===== src/rtl/stopwatch_ctrl_if.sv =====
// Signal bundle between input conditioning / BCD datapath and the stopwatch mode sequencer.
// The master side drives the conditioned inputs; the slave side (sequencer) drives strobes and flags.
interface stopwatch_ctrl_if;
    logic       clr_req;
    logic       tick_1hz;
    logic       tick_2hz;
    logic       btn_pause;
    logic       sw_adj;
    logic       sw_sel;
    logic       sec_at_max;
    logic       inc_sec;
    logic       inc_min;
    logic       clr_all;
    logic [1:0] state_out;
    logic       is_adj;
    logic       is_sel_sec;

    modport master (
        output clr_req, tick_1hz, tick_2hz, btn_pause, sw_adj, sw_sel, sec_at_max,
        input  inc_sec, inc_min, clr_all, state_out, is_adj, is_sel_sec
    );

    modport slave (
        input  clr_req, tick_1hz, tick_2hz, btn_pause, sw_adj, sw_sel, sec_at_max,
        output inc_sec, inc_min, clr_all, state_out, is_adj, is_sel_sec
    );
endinterface


===== src/rtl/stopwatch_ctrl.sv =====
// Stopwatch mode sequencer: turns debounced buttons, switches and divider ticks into
// one-cycle increment/clear strobes for the BCD counter datapath.
module stopwatch_ctrl #(
    parameter bit RESET_RUNNING = 1'b1,
    parameter bit ADJ_CARRY     = 1'b0
) (
    input  logic           clk_100mhz,
    input  logic           rst_n,
    stopwatch_ctrl_if.slave sw
);

    typedef enum logic [1:0] {
        RUN     = 2'b00,
        PAUSE   = 2'b01,
        ADJ_MIN = 2'b10,
        ADJ_SEC = 2'b11
    } state_t;

    localparam state_t IDLE_STATE = RESET_RUNNING ? RUN : PAUSE;

    state_t state, state_nxt;
    logic   run_flag, run_nxt;
    logic   clr_q, pause_q, armed;
    logic   inc_sec_q, inc_min_q, clr_all_q;
    logic   inc_sec_nxt, inc_min_nxt, clr_all_nxt;
    logic   clr_edge, pause_edge;
    state_t adj_tgt;

    // Edge detectors stay disarmed for the first cycle out of reset so a
    // button held through reset never produces an event.
    assign clr_edge   = armed & sw.clr_req   & ~clr_q;
    assign pause_edge = armed & sw.btn_pause & ~pause_q;
    assign adj_tgt    = sw.sw_sel ? ADJ_SEC : ADJ_MIN;

    always_ff @(posedge clk_100mhz or negedge rst_n) begin
        if (!rst_n) begin
            state     <= IDLE_STATE;
            run_flag  <= RESET_RUNNING;
            clr_q     <= 1'b0;
            pause_q   <= 1'b0;
            armed     <= 1'b0;
            inc_sec_q <= 1'b0;
            inc_min_q <= 1'b0;
            clr_all_q <= 1'b0;
        end else begin
            state     <= state_nxt;
            run_flag  <= run_nxt;
            clr_q     <= sw.clr_req;
            pause_q   <= sw.btn_pause;
            armed     <= 1'b1;
            inc_sec_q <= inc_sec_nxt;
            inc_min_q <= inc_min_nxt;
            clr_all_q <= clr_all_nxt;
        end
    end

    always_comb begin
        state_nxt   = state;
        run_nxt     = run_flag;
        inc_sec_nxt = 1'b0;
        inc_min_nxt = 1'b0;
        clr_all_nxt = 1'b0;

        if (clr_edge) begin
            // Clear wins over any coincident tick.
            clr_all_nxt = 1'b1;
            run_nxt     = RESET_RUNNING;
            state_nxt   = sw.sw_adj ? adj_tgt : IDLE_STATE;
        end else begin
            // Strobes follow the current state, before any transition.
            case (state)
                RUN: begin
                    inc_sec_nxt = sw.tick_1hz;
                    inc_min_nxt = sw.tick_1hz & sw.sec_at_max;
                end
                ADJ_MIN: inc_min_nxt = sw.tick_2hz;
                ADJ_SEC: begin
                    inc_sec_nxt = sw.tick_2hz;
                    inc_min_nxt = sw.tick_2hz & ADJ_CARRY & sw.sec_at_max;
                end
                default: ;
            endcase

            if (sw.sw_adj) begin
                state_nxt = adj_tgt;
            end else if (state == ADJ_MIN || state == ADJ_SEC) begin
                state_nxt = run_flag ? RUN : PAUSE;
            end else if (pause_edge) begin
                run_nxt   = ~run_flag;
                state_nxt = run_flag ? PAUSE : RUN;
            end
        end
    end

    assign sw.inc_sec    = inc_sec_q;
    assign sw.inc_min    = inc_min_q;
    assign sw.clr_all    = clr_all_q;
    assign sw.state_out  = state;
    assign sw.is_adj     = state[1];
    assign sw.is_sel_sec = (state == ADJ_SEC);

endmodule

===== src/flat_wrapper.sv =====
// flat-port wrapper written by rule: the top's interface ports become plain ports
module stopwatch_ctrl_flat 
#(
    parameter bit RESET_RUNNING = 1'b1,
    parameter bit ADJ_CARRY     = 1'b0
)
  (clk_100mhz, rst_n, sw_clr_req, sw_tick_1hz, sw_tick_2hz, sw_btn_pause, sw_sw_adj, sw_sw_sel, sw_sec_at_max, sw_inc_sec, sw_inc_min, sw_clr_all, sw_state_out, sw_is_adj, sw_is_sel_sec);
  stopwatch_ctrl_if sw_i ();
  input  logic clk_100mhz;
  input  logic rst_n;
  input wire logic [$bits(sw_i.clr_req)-1:0] sw_clr_req;
  input wire logic [$bits(sw_i.tick_1hz)-1:0] sw_tick_1hz;
  input wire logic [$bits(sw_i.tick_2hz)-1:0] sw_tick_2hz;
  input wire logic [$bits(sw_i.btn_pause)-1:0] sw_btn_pause;
  input wire logic [$bits(sw_i.sw_adj)-1:0] sw_sw_adj;
  input wire logic [$bits(sw_i.sw_sel)-1:0] sw_sw_sel;
  input wire logic [$bits(sw_i.sec_at_max)-1:0] sw_sec_at_max;
  output wire logic [$bits(sw_i.inc_sec)-1:0] sw_inc_sec;
  output wire logic [$bits(sw_i.inc_min)-1:0] sw_inc_min;
  output wire logic [$bits(sw_i.clr_all)-1:0] sw_clr_all;
  output wire logic [$bits(sw_i.state_out)-1:0] sw_state_out;
  output wire logic [$bits(sw_i.is_adj)-1:0] sw_is_adj;
  output wire logic [$bits(sw_i.is_sel_sec)-1:0] sw_is_sel_sec;
  assign sw_i.clr_req = sw_clr_req;
  assign sw_i.tick_1hz = sw_tick_1hz;
  assign sw_i.tick_2hz = sw_tick_2hz;
  assign sw_i.btn_pause = sw_btn_pause;
  assign sw_i.sw_adj = sw_sw_adj;
  assign sw_i.sw_sel = sw_sw_sel;
  assign sw_i.sec_at_max = sw_sec_at_max;
  assign sw_inc_sec = sw_i.inc_sec;
  assign sw_inc_min = sw_i.inc_min;
  assign sw_clr_all = sw_i.clr_all;
  assign sw_state_out = sw_i.state_out;
  assign sw_is_adj = sw_i.is_adj;
  assign sw_is_sel_sec = sw_i.is_sel_sec;
  stopwatch_ctrl #(.RESET_RUNNING(RESET_RUNNING), .ADJ_CARRY(ADJ_CARRY)) u_core (.clk_100mhz(clk_100mhz), .rst_n(rst_n), .sw(sw_i));
endmodule

===== config.mk =====
export PLATFORM = asap7
export DESIGN_NAME = stopwatch_ctrl_flat
export DESIGN_NICKNAME = d
export VERILOG_FILES = /design/src/rtl/stopwatch_ctrl_if.sv /design/src/rtl/stopwatch_ctrl.sv /design/src/flat_wrapper.sv
export SDC_FILE = /design/constraint.sdc
export NUM_CORES = 1
export LEC_CHECK = 0
export BUFFER_PORTS_ARGS = -buffer_cell BUFx3_ASAP7_75t_R
export CORE_AREA = 1 1 5.1 5.3
export CORNER = WC
export CTS_BUF_LIST = BUFx4_ASAP7_75t_R BUFx8_ASAP7_75t_R
export DETAILED_ROUTE_END_ITERATION = 6
export DIE_AREA = 0 0 6.1 6.3
export GPL_TIMING_DRIVEN = 0
export PLACE_DENSITY_LB_ADDON = 0.1
export SYNTH_ARGS = -nofsm -noshare
export SYNTH_HDL_FRONTEND = slang
export SYNTH_SLANG_ARGS = --single-unit

===== constraint.sdc =====
# times in ps, capacitances in fF
create_clock -name clk_100mhz -period 350 [get_ports clk_100mhz]
set_clock_uncertainty 10 [all_clocks]
set_input_delay 35 -clock clk_100mhz [delete_from_list [all_inputs] [get_ports clk_100mhz]]
set_output_delay 35 -clock clk_100mhz [all_outputs]
set_load 5 [all_outputs]

===== asap7_excerpts/config.mk =====
# Excerpt of asap7/config.mk
# A value set with ?= is a default, which the design's own settings replace.
export DONT_USE_CELLS          = *x1p*_ASAP7* *xp*_ASAP7*
export DONT_USE_CELLS          += SDF* ICG*
export MIN_ROUTING_LAYER       ?= M2
export MIN_CLK_ROUTING_LAYER   ?= M4
export MAX_ROUTING_LAYER       ?= M7

===== asap7_excerpts/tech.lef =====
# Excerpt of asap7/lef/asap7_tech_1x_201209.lef
LAYER M2
  TYPE ROUTING ;
  DIRECTION HORIZONTAL ;
  WIDTH 0.018 ;
  PITCH 0.045 0.036 ;
END M2
LAYER M3
  TYPE ROUTING ;
  DIRECTION VERTICAL ;
  PITCH 0.036 ;
  WIDTH 0.018 ;
END M3
LAYER M4
  TYPE ROUTING ;
  DIRECTION HORIZONTAL ;
  PITCH 0.048 ;
  WIDTH 0.024 ;
END M4
LAYER M5
  TYPE ROUTING ;
  DIRECTION VERTICAL ;
  PITCH 0.048 ;
  WIDTH 0.024 ;
END M5
LAYER M6
  TYPE ROUTING ;
  DIRECTION HORIZONTAL ;
  PITCH 0.064 ;
  WIDTH 0.032 ;
END M6
LAYER M7
  TYPE ROUTING ;
  DIRECTION VERTICAL ;
  PITCH 0.064 ;
  WIDTH 0.032 ;
  TYPE ROUTING ;
  DIRECTION VERTICAL ;
END M7
# Excerpt of asap7/lef/asap7sc7p5t_28_R_1x_220121a.lef
SITE asap7sc7p5t
  CLASS CORE ;
  SIZE 0.054 BY 0.270 ;
END asap7sc7p5t

===== asap7_excerpts/setRC.tcl =====
# Excerpt of asap7/setRC.tcl
# kohm/um and fF/um, for estimates until the routed wires are extracted.
set_layer_rc -layer M2 -resistance 4.62311E-02 -capacitance 1.84542E-01
set_layer_rc -layer M3 -resistance 3.63251E-02 -capacitance 1.53955E-01
set_layer_rc -layer M4 -resistance 2.03083E-02 -capacitance 1.89434E-01
set_layer_rc -layer M5 -resistance 1.93005E-02 -capacitance 1.71593E-01
set_layer_rc -layer M6 -resistance 1.18619E-02 -capacitance 1.76146E-01
set_layer_rc -layer M7 -resistance 1.25311E-02 -capacitance 1.47030E-01
set_wire_rc -signal -resistance 3.23151E-02 -capacitance 1.73323E-01
set_wire_rc -clock -resistance 5.13971E-02 -capacitance 1.44549E-01

===== asap7_excerpts/cells.lib =====
/* An excerpt, not the whole library; the values are those that the flow read. It holds, for a
   selection of cell families, the type with the most instances after synthesis of run 1. Some cells
   of the worst setup path after layout of run 1 are included. Some of that path's arcs have their
   delay table, with only the index points near the path's slews and loads. Units and nominal
   conditions, the same in each file, are given once. Other cells, attributes and tables are
   omitted. */
/* asap7/lib/NLDM/asap7sc7p5t_AO_RVT_SS_nldm_211120.lib.gz */
library (asap7sc7p5t_AO_RVT_SS_nldm_211120) {
  delay_model : table_lookup;
  capacitive_load_unit (1,ff);
  leakage_power_unit : "1pW";
  time_unit : "1ps";
  voltage_unit : "1V";
  input_threshold_pct_fall : 50;
  input_threshold_pct_rise : 50;
  nom_temperature : 100;
  nom_voltage : 0.63;
  output_threshold_pct_fall : 50;
  output_threshold_pct_rise : 50;
  slew_lower_threshold_pct_fall : 10;
  slew_lower_threshold_pct_rise : 10;
  slew_upper_threshold_pct_fall : 90;
  slew_upper_threshold_pct_rise : 90;
  operating_conditions (PVT_0P63V_100C) {
    process : 1;
    temperature : 100;
    voltage : 0.63;
  }
  cell (AO21x1_ASAP7_75t_R) {
    area : 0.08748;
    leakage_power () {
      value : 1595.57;
    }
    pin (Y) {
      direction : output;
      function : "(A1 * A2) + (B)";
    }
    pin (A1) {
      direction : input;
      capacitance : 0.514506;
    }
    pin (A2) {
      direction : input;
      capacitance : 0.528252;
    }
    pin (B) {
      direction : input;
      capacitance : 0.529141;
    }
  }
}
/* asap7/lib/NLDM/asap7sc7p5t_INVBUF_RVT_SS_nldm_220122.lib.gz */
library (asap7sc7p5t_INVBUF_RVT_SS_nldm_211120) {
  lu_table_template (delay_template_7x7_x1) {
    variable_1 : input_net_transition;
    variable_2 : total_output_net_capacitance;
  }
  cell (BUFx2_ASAP7_75t_R) {
    area : 0.0729;
    pin (Y) {
      direction : output;
      function : "A";
      timing () {
        related_pin : "A";
        timing_sense : positive_unate;
        timing_type : combinational;
        cell_rise (delay_template_7x7_x1) {
          index_1 ("10, 20, 40, 80");
          index_2 ("1.44, 2.88");
          values ( \
            "26.3042, 31.6256", \
            "29.897, 35.1704", \
            "36.702, 41.9959", \
            "46.8935, 52.3365" \
          );
        }
      }
    }
    pin (A) {
      direction : input;
      capacitance : 0.5065;
    }
  }
  cell (BUFx3_ASAP7_75t_R) {
    area : 0.08748;
    pin (Y) {
      direction : output;
      function : "A";
      timing () {
        related_pin : "A";
        timing_sense : positive_unate;
        timing_type : combinational;
        cell_rise (delay_template_7x7_x1) {
          index_1 ("5, 10, 20");
          index_2 ("2.88, 5.76, 11.52");
          values ( \
            "25.3873, 32.0785, 44.7256", \
            "27.1437, 33.8478, 46.5008", \
            "30.8771, 37.5719, 50.2205" \
          );
        }
      }
    }
    pin (A) {
      direction : input;
      capacitance : 0.587707;
    }
  }
  cell (INVx1_ASAP7_75t_R) {
    area : 0.04374;
    leakage_power () {
      value : 707.158;
    }
    pin (Y) {
      direction : output;
      function : "!A";
    }
    pin (A) {
      direction : input;
      capacitance : 0.578766;
    }
  }
  cell (INVx3_ASAP7_75t_R) {
    area : 0.0729;
    pin (Y) {
      direction : output;
      function : "!A";
      timing () {
        related_pin : "A";
        timing_sense : negative_unate;
        timing_type : combinational;
        cell_rise (delay_template_7x7_x1) {
          index_1 ("40, 80, 160");
          index_2 ("1.44, 2.88");
          values ( \
            "16.6741, 22.0196", \
            "21.7425, 29.1648", \
            "28.1855, 38.4913" \
          );
        }
      }
    }
    pin (A) {
      direction : input;
      capacitance : 1.64217;
    }
  }
}
/* asap7/lib/NLDM/asap7sc7p5t_SEQ_RVT_SS_nldm_220123.lib */
library (asap7sc7p5t_SEQ_RVT_SS_nldm_220123) {
  lu_table_template (delay_template_7x7) {
    variable_1 : input_net_transition;
    variable_2 : total_output_net_capacitance;
  }
  cell (DFFASRHQNx1_ASAP7_75t_R) {
    area : 0.37908;
    leakage_power () {
      value : 4004.39;
    }
    pin (QN) {
      direction : output;
      function : "IQN";
      timing () {
        related_pin : "CLK";
        timing_sense : non_unate;
        timing_type : rising_edge;
        cell_fall (delay_template_7x7) {
          index_1 ("20, 40");
          index_2 ("2.88, 5.76");
          values ( \
            "109.433, 129.978", \
            "116.347, 136.878" \
          );
        }
      }
    }
    pin (CLK) {
      direction : input;
      capacitance : 0.433982;
    }
    pin (D) {
      direction : input;
      capacitance : 0.527811;
    }
    pin (RESETN) {
      direction : input;
      capacitance : 0.704025;
    }
    pin (SETN) {
      direction : input;
      capacitance : 1.02641;
    }
    ff (IQN,IQNN) {
      clear : "!SETN";
      clocked_on : "CLK";
      next_state : "!D";
      preset : "!RESETN";
    }
  }
}
/* asap7/lib/NLDM/asap7sc7p5t_SIMPLE_RVT_SS_nldm_211120.lib.gz */
library (asap7sc7p5t_SIMPLE_RVT_SS_nldm_211120) {
  cell (AND3x1_ASAP7_75t_R) {
    area : 0.08748;
    leakage_power () {
      value : 1507.8;
    }
    pin (Y) {
      direction : output;
      function : "(A * B * C)";
    }
    pin (A) {
      direction : input;
      capacitance : 0.548668;
    }
    pin (B) {
      direction : input;
      capacitance : 0.511133;
    }
    pin (C) {
      direction : input;
      capacitance : 0.510343;
    }
  }
}

## Yosys cells after proc, flatten, opt, wreduce, memory -nomap -nowiden

Cells that the tools add are included.

- Bitwise gates (word level): 8
- $mul: 0
- Muxes and demuxes: 17
- $lt $le $gt $ge: 0
- Eq/ne operators: 4
- Add/sub/neg operators: 0
- Shift operators: 0
- Div/mod/pow operators: 0
- Reduce and logical (&&, ||, !) cells: 5

Operators by type and width:

| kind | number |
|---|---|
| $mux W1 | 10 |
| $mux W2 | 5 |
| $and A1 B1 Y1 | 5 |
| $eq A2 B2 Y1 const B | 2 |
| $ne A2 B1 Y1 const B | 2 |
| $pmux W1 S2 | 2 |
| $reduce_bool A4 Y1 | 1 |
| $not A1 Y1 | 3 |
| $reduce_and A3 Y1 | 1 |
| $logic_not A2 Y1 | 1 |
| $reduce_bool A2 Y1 | 1 |
| $logic_or A1 B1 Y1 | 1 |

- Bits of input ports: 9
- Memories kept: 0
- Word-level logic and storage cells: 42
- RAM bits: 0
- ROM bits: 0
- Register bits after elaboration: 9
- Latch bits: 0
- Output and inout port bits: 7

## Logic depth before layout (Yosys ltp)

Gate-level depths: netlist of run 1.

- Depth after elaboration: 6
- Depth in mapped cells: 5
- Depth with buffers taken out: 5

## Least setup slack after synthesis of run 1

Ideal clock, no wire load.

- Kind: register to register
- Start: register u_core.state[1], in the netlist u_core.sw.state_out[1]
- End: register u_core.run_flag
- Period minus slack after synthesis: 319.8 ps
- Required time: 303.7 ps
- Path slack: 30.2 ps
- Arrival: 273.4 ps
- Path buffers: 0
- Library setup time: 36.3 ps
- Stages on the path, launching flop included: 5
- Cell sequence: DFFASRHQNx1 > INVx3 > OR4x1 > XNOR2x1 > NAND2x2

- Word-level cells in the longest chain between the ends: 4
- Elaborated cells between the ends (all ways): 5
- Classes of those cells: 3 x eq/ne; 2 x reduce/logical

Ends and longest elaborated chain:

| element | RTL line | text |
|---|---|---|
| start: declaration | stopwatch_ctrl.sv:21 | `state_t state, state_nxt;` |
| start signal: assignment | stopwatch_ctrl.sv:46 | `state <= state_nxt;` |
| $eq A2 B2 Y1 | stopwatch_ctrl.sv:86 | `end else if (state == ADJ_MIN \|\| state == ADJ_SEC) begin` |
| $logic_or A1 B1 Y1 (*) | stopwatch_ctrl.sv:86 |  |
| $ne A2 B1 Y1 (no source line) (*) | n/a |  |
| $reduce_and A3 Y1 (no source line) (*) | n/a |  |
| end signal: assignment | stopwatch_ctrl.sv:47 | `run_flag <= run_nxt;` |
| end: declaration | stopwatch_ctrl.sv:22 | `logic run_flag, run_nxt;` |

Mark *: on every way between the ends. The rest lies on a longest branch, timed or not.
A chain may end at the register's enable or synchronous reset.

## Worst setup path in the final report of run 1

- Start: register u_core.state[1], in the netlist u_core.sw.state_out[1]
- End: output sw_state_out[1]

RTL lines:

| element | RTL line | text |
|---|---|---|
| end: declaration | flat_wrapper.sv:21 | `output wire logic [$bits(sw_i.state_out)-1:0] sw_state_out;` |

No word-level cell between the ends.

## The excerpt's cells in the synthesized netlist of run 1

Cells by type:

| cell | number | area (um2) |
|---|---|---|
| DFFASRHQNx1 | 9 | 3.412 |
| INVx1 | 6 | 0.262 |
| AND3x1 | 4 | 0.350 |
| AO21x1 | 2 | 0.175 |
| BUFx2 | 2 | 0.146 |
| INVx3 | 1 | 0.073 |
| types not in the excerpt (13) | 15 | 1.779 |
| all cells | 39 | 6.196 |

## Slew, load and delay along the final worst setup path of run 1

Loads are pin plus wire capacitance. Wire resistance can move a delay away from a plain table lookup.

- Kind: register to output
- Launch clock arrival: 66.8 ps

Arcs:

| cell | timing arc | edge in and out | wire delay to the input (ps) | slew at the input (ps) | fanout | load (fF) | arc delay (ps) |
|---|---|---|---|---|---|---|---|
| DFFASRHQNx1 | CLK to QN | rise to fall | 0.0 | 21.2 | 6 | 5.50 | 128.3 |
| INVx3 | A to Y | fall to rise | 0.4 | 86.8 | 4 | 2.45 | 27.6 |
| BUFx2 | A to Y | rise to rise | 0.1 | 34.1 | 1 | 0.63 | 31.7 |
| BUFx3 | A to Y | rise to rise | 0.0 | 11.7 | 1 | 5.14 | 32.7 |

- Arrival: 288.3 ps
- Required time: 305.0 ps
- Path slack: 16.7 ps

==> run_results.csv, run 1 <==
group,metric,value,unit
timing,fmax,3.00,GHz
worst_setup_path,rr_startpoint,"u_core.sw.state_out[1]$_DFFE_PN0P_",
cts,ctsHtreeMaxLevel,1,
timing,finalCritPeriodShare,0.952,
power,p_switching,0.0000180,W
timing,fin_tns_setup,0,ps
floorplanning,placeableCoreArea,16.4,um^2
worst_setup_path,crit_chain,"INVx3 -> BUFx2 -> BUFx3",
timing,finalHoldViolCount,0,
worst_setup_path,arrival,288,ps
place,port_buffers,15,
final_layout,drive_gt1_frac,0.486,
yosys,ys_warn_count,1,
global_route,grt_max_degree,10,
worst_setup_path,rr_worst_depth,4,
job,drv_cap,0,
power,p_leak,90.6,nW
final_layout,nets,84,
cts,clk_latency,67,ps
global_route,overflow,0,
power,pwr_density_cell,6420,nW/um^2
worst_setup_path,r2r-end,"u_core.run_flag$_DFFE_PN1P_",
cts,clock_sinks,9,
timing,setup_viol,0,
global_route,gr-usage-m4,0.0195,
power,p_int,0.0000442,W
worst_setup_path,cpPeakStageDelay,128,ps
routing,ant_nets,0,
worst_setup_path,start_kind,"register",
global_route,grtUsageTotal,0.0357,
timing,drv_slew,0,
cts,cts_setup_buffers,0,
global_route,grt_pass1_vias,454,
cts,cts-root-buf,"BUFx4",
cts,cts_buffers,3,
routing,wl_per_cell,0.971,um
yosys,syn_inst,39,
worst_setup_path,crit_fanout,6,
cts,cts_tree,"built",
place,dpl.hpwl,80.3,um
place,placed_area,8.78,um^2
floorplanning,die_width,6.10,um
power,p_seq_frac,0.359,
power,power_frac_comb,0.248,
place,place_congestion,0.473,
final_layout,area_growth_syn_to_layout,56.5,%
cts,clk_path_buf_depth,2,
routing,dr.pass1.iters,3,
floorplanning,die-height,6.30,um
timing,rsz0062_at_grt,"false",
timing,timing.slew.headroom,0.691,
floorplanning,dieArea,38.4,um^2
yosys,synth.distinct_cells,19,
floorplanning,pin_count,16,
yosys,synth_seq_cells,9,
final_layout,final_common_cell,"BUFx3",
power,vdd_drop_max,1.80,mV
routing,dr.first_iter.drc_count,4,
global_route,grtUsagem3,0.0757,
global_route,grt.busiest_layer,"M3",
timing,min_period,333,ps
hold_path,hold_path_class,"input pin to async pin",
routing,drt-vias-per-instance,4.10,
status,status,"complete, no violations",
global_route,grt_pass1_wl,165,um
routing,drc_errors,0,
final_layout,diodes,0,
routing,drt_wl_total,101,um
timing,worst_pin_slew,98.9,ps
routing,vias,426,
worst_setup_path,worst-r2r-setup-slack,40,ps
yosys,synth_area,6.20,um^2
final_layout,final_area,9.70,um^2
worst_setup_path,critPathSlowestCell,"DFFASRHQNx1",
floorplanning,fp-row-count,15,
yosys,avgSynthCellArea,0.159,um^2
cts,clk_pin_slew_worst_paths,22,ps
worst_setup_path,critPathKind,"register to output port",
power,clkPwrFrac,0.392,
worst_setup_path,cp_data_required_time,305,ps
final_layout,layout_common_cells,"BUFx3, TIEHIx1, BUFx2, DFFASRHQNx1, INVx1",
yosys,ys_seq_area_frac,0.551,
worst_setup_path,crit_path_end_kind,"output port",
final_layout,fill_cells,97,
floorplanning,initial_core_util,0.378,
power,switching_share,0.289,
global_route,grtUsagem2,0.0510,
[stage by stage]
step	cells	hold slack (ps)	util	setup slack, ps	power (W)
6_report	104	0.468	0.591	16.7	0.0000623
5_1_grt	104	1.64	0.591	10.5	0.0000642
4_1_cts	104	1.03	0.591	14.4	0.0000629
3_5_place_dp	93	23.7	0.535	37.0	0.0000373
3_3_place_gp	93	23.6	0.535	36.7	0.0000373
2_1_floorplan	48	-17.8	-	30.2	0.0000321
[critical path, delay by kind of cell, from the launching register on]
family,cells,cell delay [ps]
buffers and inverters,3,92
DFF,1,128
[layout make-up]
cell class                 count  area (um^2)  share of cell area
buffer                         2        0.146              0.0150
clock buffer                   4        0.408              0.0421
inverter                       8        0.394              0.0406
multi-input combinational     19         2.20               0.227
sequential                     9         3.41               0.352
tap                           30        0.875              0.0902
tie                           10        0.437              0.0451
timing repair buffer          22         1.82               0.188
[Yosys cell counts]
cell / number / area (um^2)
INVx3: 1 / 0.0729
NOR3x1: 1 / 0.160
NOR2x1: 1 / 0.0875
AND3x1: 4 / 0.350
NAND2x1: 2 / 0.175
OR4x1: 1 / 0.102
INVx1: 6 / 0.262
NAND2x2: 1 / 0.146
AND2x2: 2 / 0.175
NAND3x2: 1 / 0.292
XNOR2x1: 1 / 0.175
OR3x1: 1 / 0.0875
OA211x2: 1 / 0.117
AO21x1: 2 / 0.175
DFFASRHQNx1: 9 / 3.41
BUFx2: 2 / 0.146
XOR2x2: 1 / 0.160
INVx2: 1 / 0.0583
TIEHIx1: 1 / 0.0437
[registers in the layout, summed over array words and instances, names as in the netlist]
register and cells:
u_core.clr_q 1, u_core.sw.clr_all 1, u_core.sw.inc_sec 1, u_core.sw.state_out 2, u_core.armed 1, u_core.pause_q 1, u_core.sw.inc_min 1, u_core.run_flag 1
[power by group through the flow]
stage	clock, W	combinational (W)	sequential (W)
after floorplan	0	0.00000954	0.0000226
after global placement	0	0.0000145	0.0000228
after detailed placement	0	0.0000145	0.0000228
after CTS	0.0000249	0.0000156	0.0000224
after global routing	0.0000256	0.0000161	0.0000225
final	0.0000244	0.0000155	0.0000224
[routing by layer]
metal	vias to the layer above	routed length [um]
M7	-	0
M6	0	0
M5	0	8
M4	11	10
M3	18	54
M2	222	28
M1	175	-
[worst max path at each step]
| stage | start | to | cells past startpoint |
|---|---|---|---|
| floorplan | u_core.sw.state_out[1]$_DFFE_PN0P_ | u_core.run_flag$_DFFE_PN1P_ | 4 |
| detailed placement | u_core.sw.state_out[1]$_DFFE_PN0P_ | u_core.run_flag$_DFFE_PN1P_ | 4 |
| finish | u_core.sw.state_out[1]$_DFFE_PN0P_ | sw_state_out[1] | 3 |
| global route | u_core.sw.state_out[1]$_DFFE_PN0P_ | sw_state_out[1] | 3 |
| global placement | u_core.sw.state_out[1]$_DFFE_PN0P_ | u_core.run_flag$_DFFE_PN1P_ | 4 |
| CTS | u_core.sw.state_out[1]$_DFFE_PN0P_ | sw_state_out[1] | 3 |
[cell families after synthesis]
logic type | after synthesis | synth area share
AO/OA/AOI/OAI | 3 | 0.0471
flip-flops | 9 | 0.551
other | 1 | 0.00706
XOR/XNOR | 2 | 0.0541
buffers and inverters | 10 | 0.0871
AND/OR/NAND/NOR | 14 | 0.254
[what timing repair did]
| action | in CTS | in global routing |
|---|---|---|
| gates resized for setup | 0 | 0 |
| hold endpoints to repair | 12 | 0 |
| hold buffers | 7 | 0 |
Note: power is estimated with default switching activity, not from simulation.
==> run 2: changes to the inputs <==
--- a/config.mk
+++ b/config.mk
@@ -13,6 +13,7 @@
 export DIE_AREA = 0 0 6.1 6.3
 export GPL_TIMING_DRIVEN = 0
 export PLACE_DENSITY_LB_ADDON = 0.1
+export RECOVER_POWER = 50
 export SYNTH_ARGS = -nofsm -noshare
 export SYNTH_HDL_FRONTEND = slang
 export SYNTH_SLANG_ARGS = --single-unit
==> run_results.csv, run 2 (synthesis results as in run 1) <==
group,metric,value,unit
routing,ant_nets,0,
power,p_leak,88.7,nW
global_route,gr-usage-m4,0.0195,
cts,ctsHtreeMaxLevel,1,
routing,wl_per_cell,0.971,um
floorplanning,die_width,6.10,um
routing,dr.first_iter.drc_count,4,
place,port_buffers,15,
cts,cts_setup_buffers,0,
routing,dr_wl_m4,10,um
routing,drt_wl_total,101,um
cts,clk_pin_slew_worst_paths,22,ps
cts,clk_latency,67,ps
final_layout,drive_gt1_frac,0.486,
routing,wl_m2,28,um
floorplanning,fp-row-count,15,
timing,timing.slew.headroom,0.691,
place,dpl.hpwl,80.3,um
worst_setup_path,crit_fanout,6,
cts,cts-root-buf,"BUFx4",
worst_setup_path,cp-startpoint,"u_core.sw.state_out[1]$_DFFE_PN0P_",
cts,cts_tree,"built",
floorplanning,dieArea,38.4,um^2
worst_setup_path,rr_startpoint,"u_core.sw.state_out[1]$_DFFE_PN0P_",
final_layout,instances_no_fill,104,
routing,drc_errors,0,
timing,fin_tns_setup,0,ps
global_route,grt.busiest_layer,"M3",
timing,finalHoldViolCount,0,
place,place_congestion,0.473,
hold_path,hold_path_class,"input pin to async pin",
global_route,grt_max_degree,10,
floorplanning,initial_core_util,0.378,
cts,clock_sinks,9,
place,dpl.cell_count,93,
final_layout,layout_common_cells,"BUFx2, BUFx3, TIEHIx1",
cts,cts_buffers,3,
timing,min_period,333,ps
global_route,grtUsageTotal,0.0357,
worst_setup_path,cp_data_required_time,305,ps
worst_setup_path,start_kind,"register",
global_route,grt_pass1_wl,165,um
timing,fmax,3.00,GHz
power,pwr_density_cell,6440,nW/um^2
final_layout,nets,84,
floorplanning,placeableCoreArea,16.4,um^2
worst_setup_path,crit_path_end_kind,"output port",
timing,drv_slew,0,
global_route,grt_pass1_vias,454,
cts,clk_path_buf_depth,2,
timing,fin_hold_ws,2.36,ps
final_layout,area_growth_syn_to_layout,55.5,%
routing,dr_wl_m3,54,um
timing,rsz0062_at_grt,"false",
floorplanning,die-height,6.30,um
timing,setup_viol,0,
final_layout,post-route-util,0.588,
routing,dr.pass1.iters,3,
worst_setup_path,arrival,288,ps
power,vdd_drop_max,1.80,mV
worst_setup_path,critPathKind,"register to output port",
global_route,grtUsagem2,0.0510,
job,drv_cap,0,
final_layout,largest_reg_flops,2,
routing,vias,426,
final_layout,final_common_cell,"BUFx2",
floorplanning,pin_count,16,
status,status,"complete, no violations",
worst_setup_path,worst-r2r-setup-slack,40,ps
global_route,grtUsagem3,0.0757,
final_layout,diodes,0,
timing,finalCritPeriodShare,0.952,
timing,worst_pin_slew,98.9,ps
power,power.total,0.0000621,W
global_route,overflow,0,
routing,drt-vias-per-instance,4.10,
run 2: path summary, 6_finish.rpt:
path,to,depth (start not counted)
worst max-delay path,sw_state_out[1],3
worst min register to register,u_core.sw.inc_min$_DFF_PN0_,1
min in group clk_100mhz,u_core.sw.inc_min$_DFF_PN0_,3
worst max register to register,u_core.run_flag$_DFFE_PN1P_,4
max in group asynchronous,u_core.run_flag$_DFFE_PN1P_,3
worst min-delay path,u_core.sw.clr_all$_DFF_PN0_,3
run 2: final cells by class:
| cell class | count | area (um^2) |
|---|---|---|
| fillers | 99 | 6.77 |
| flip-flops and latches | 9 | 3.41 |
| multi-input cells | 19 | 2.20 |
| repair buffers | 22 | 1.76 |
| well taps | 30 | 0.875 |
| tie cells | 10 | 0.437 |
| clock buffers | 4 | 0.408 |
| inverters | 8 | 0.394 |
| plain buffers | 2 | 0.146 |
run 2: worst max-delay path: stages, from the launching register on:
cell	delay, ps
DFFASRHQNx1	128
INVx3	28
BUFx2	32
BUFx3	33
run 2: metrics by stage:
stage / instance area, um^2 / setup slack, ps
floorplan: 6.59 / 30.2
global placement: 8.78 / 36.7
detailed placement: 8.78 / 37.0
CTS: 9.70 / 14.4
global route: 9.64 / 10.5
finish: 9.64 / 16.7
run 2: routing by layer:
| metal | share of wire | vias to the layer above |
|---|---|---|
| M2 | 0.28 | 222 |
| M1 | - | 175 |
| M3 | 0.53 | 18 |
| M5 | 0.079 | 0 |
| M6 | 0 | 0 |
| M7 | 0 | - |
| M4 | 0.099 | 11 |
run 2: what timing repair did:
| action | in CTS | in global routing |
|---|---|---|
| setup endpoints to repair | 0 | 0 |
| resized for setup | 0 | 0 |
| hold endpoints to repair | 12 | 0 |
| hold buffers | 7 | 0 |
run 2: power breakdown:
| part | switching [W] | internal [W] | total [W] |
|---|---|---|---|
| Clock | 0.00000851 | 0.0000159 | 0.0000244 |
| Sequential | 0.00000167 | 0.0000207 | 0.0000224 |
| Combinational | 0.00000778 | 0.00000741 | 0.0000152 |
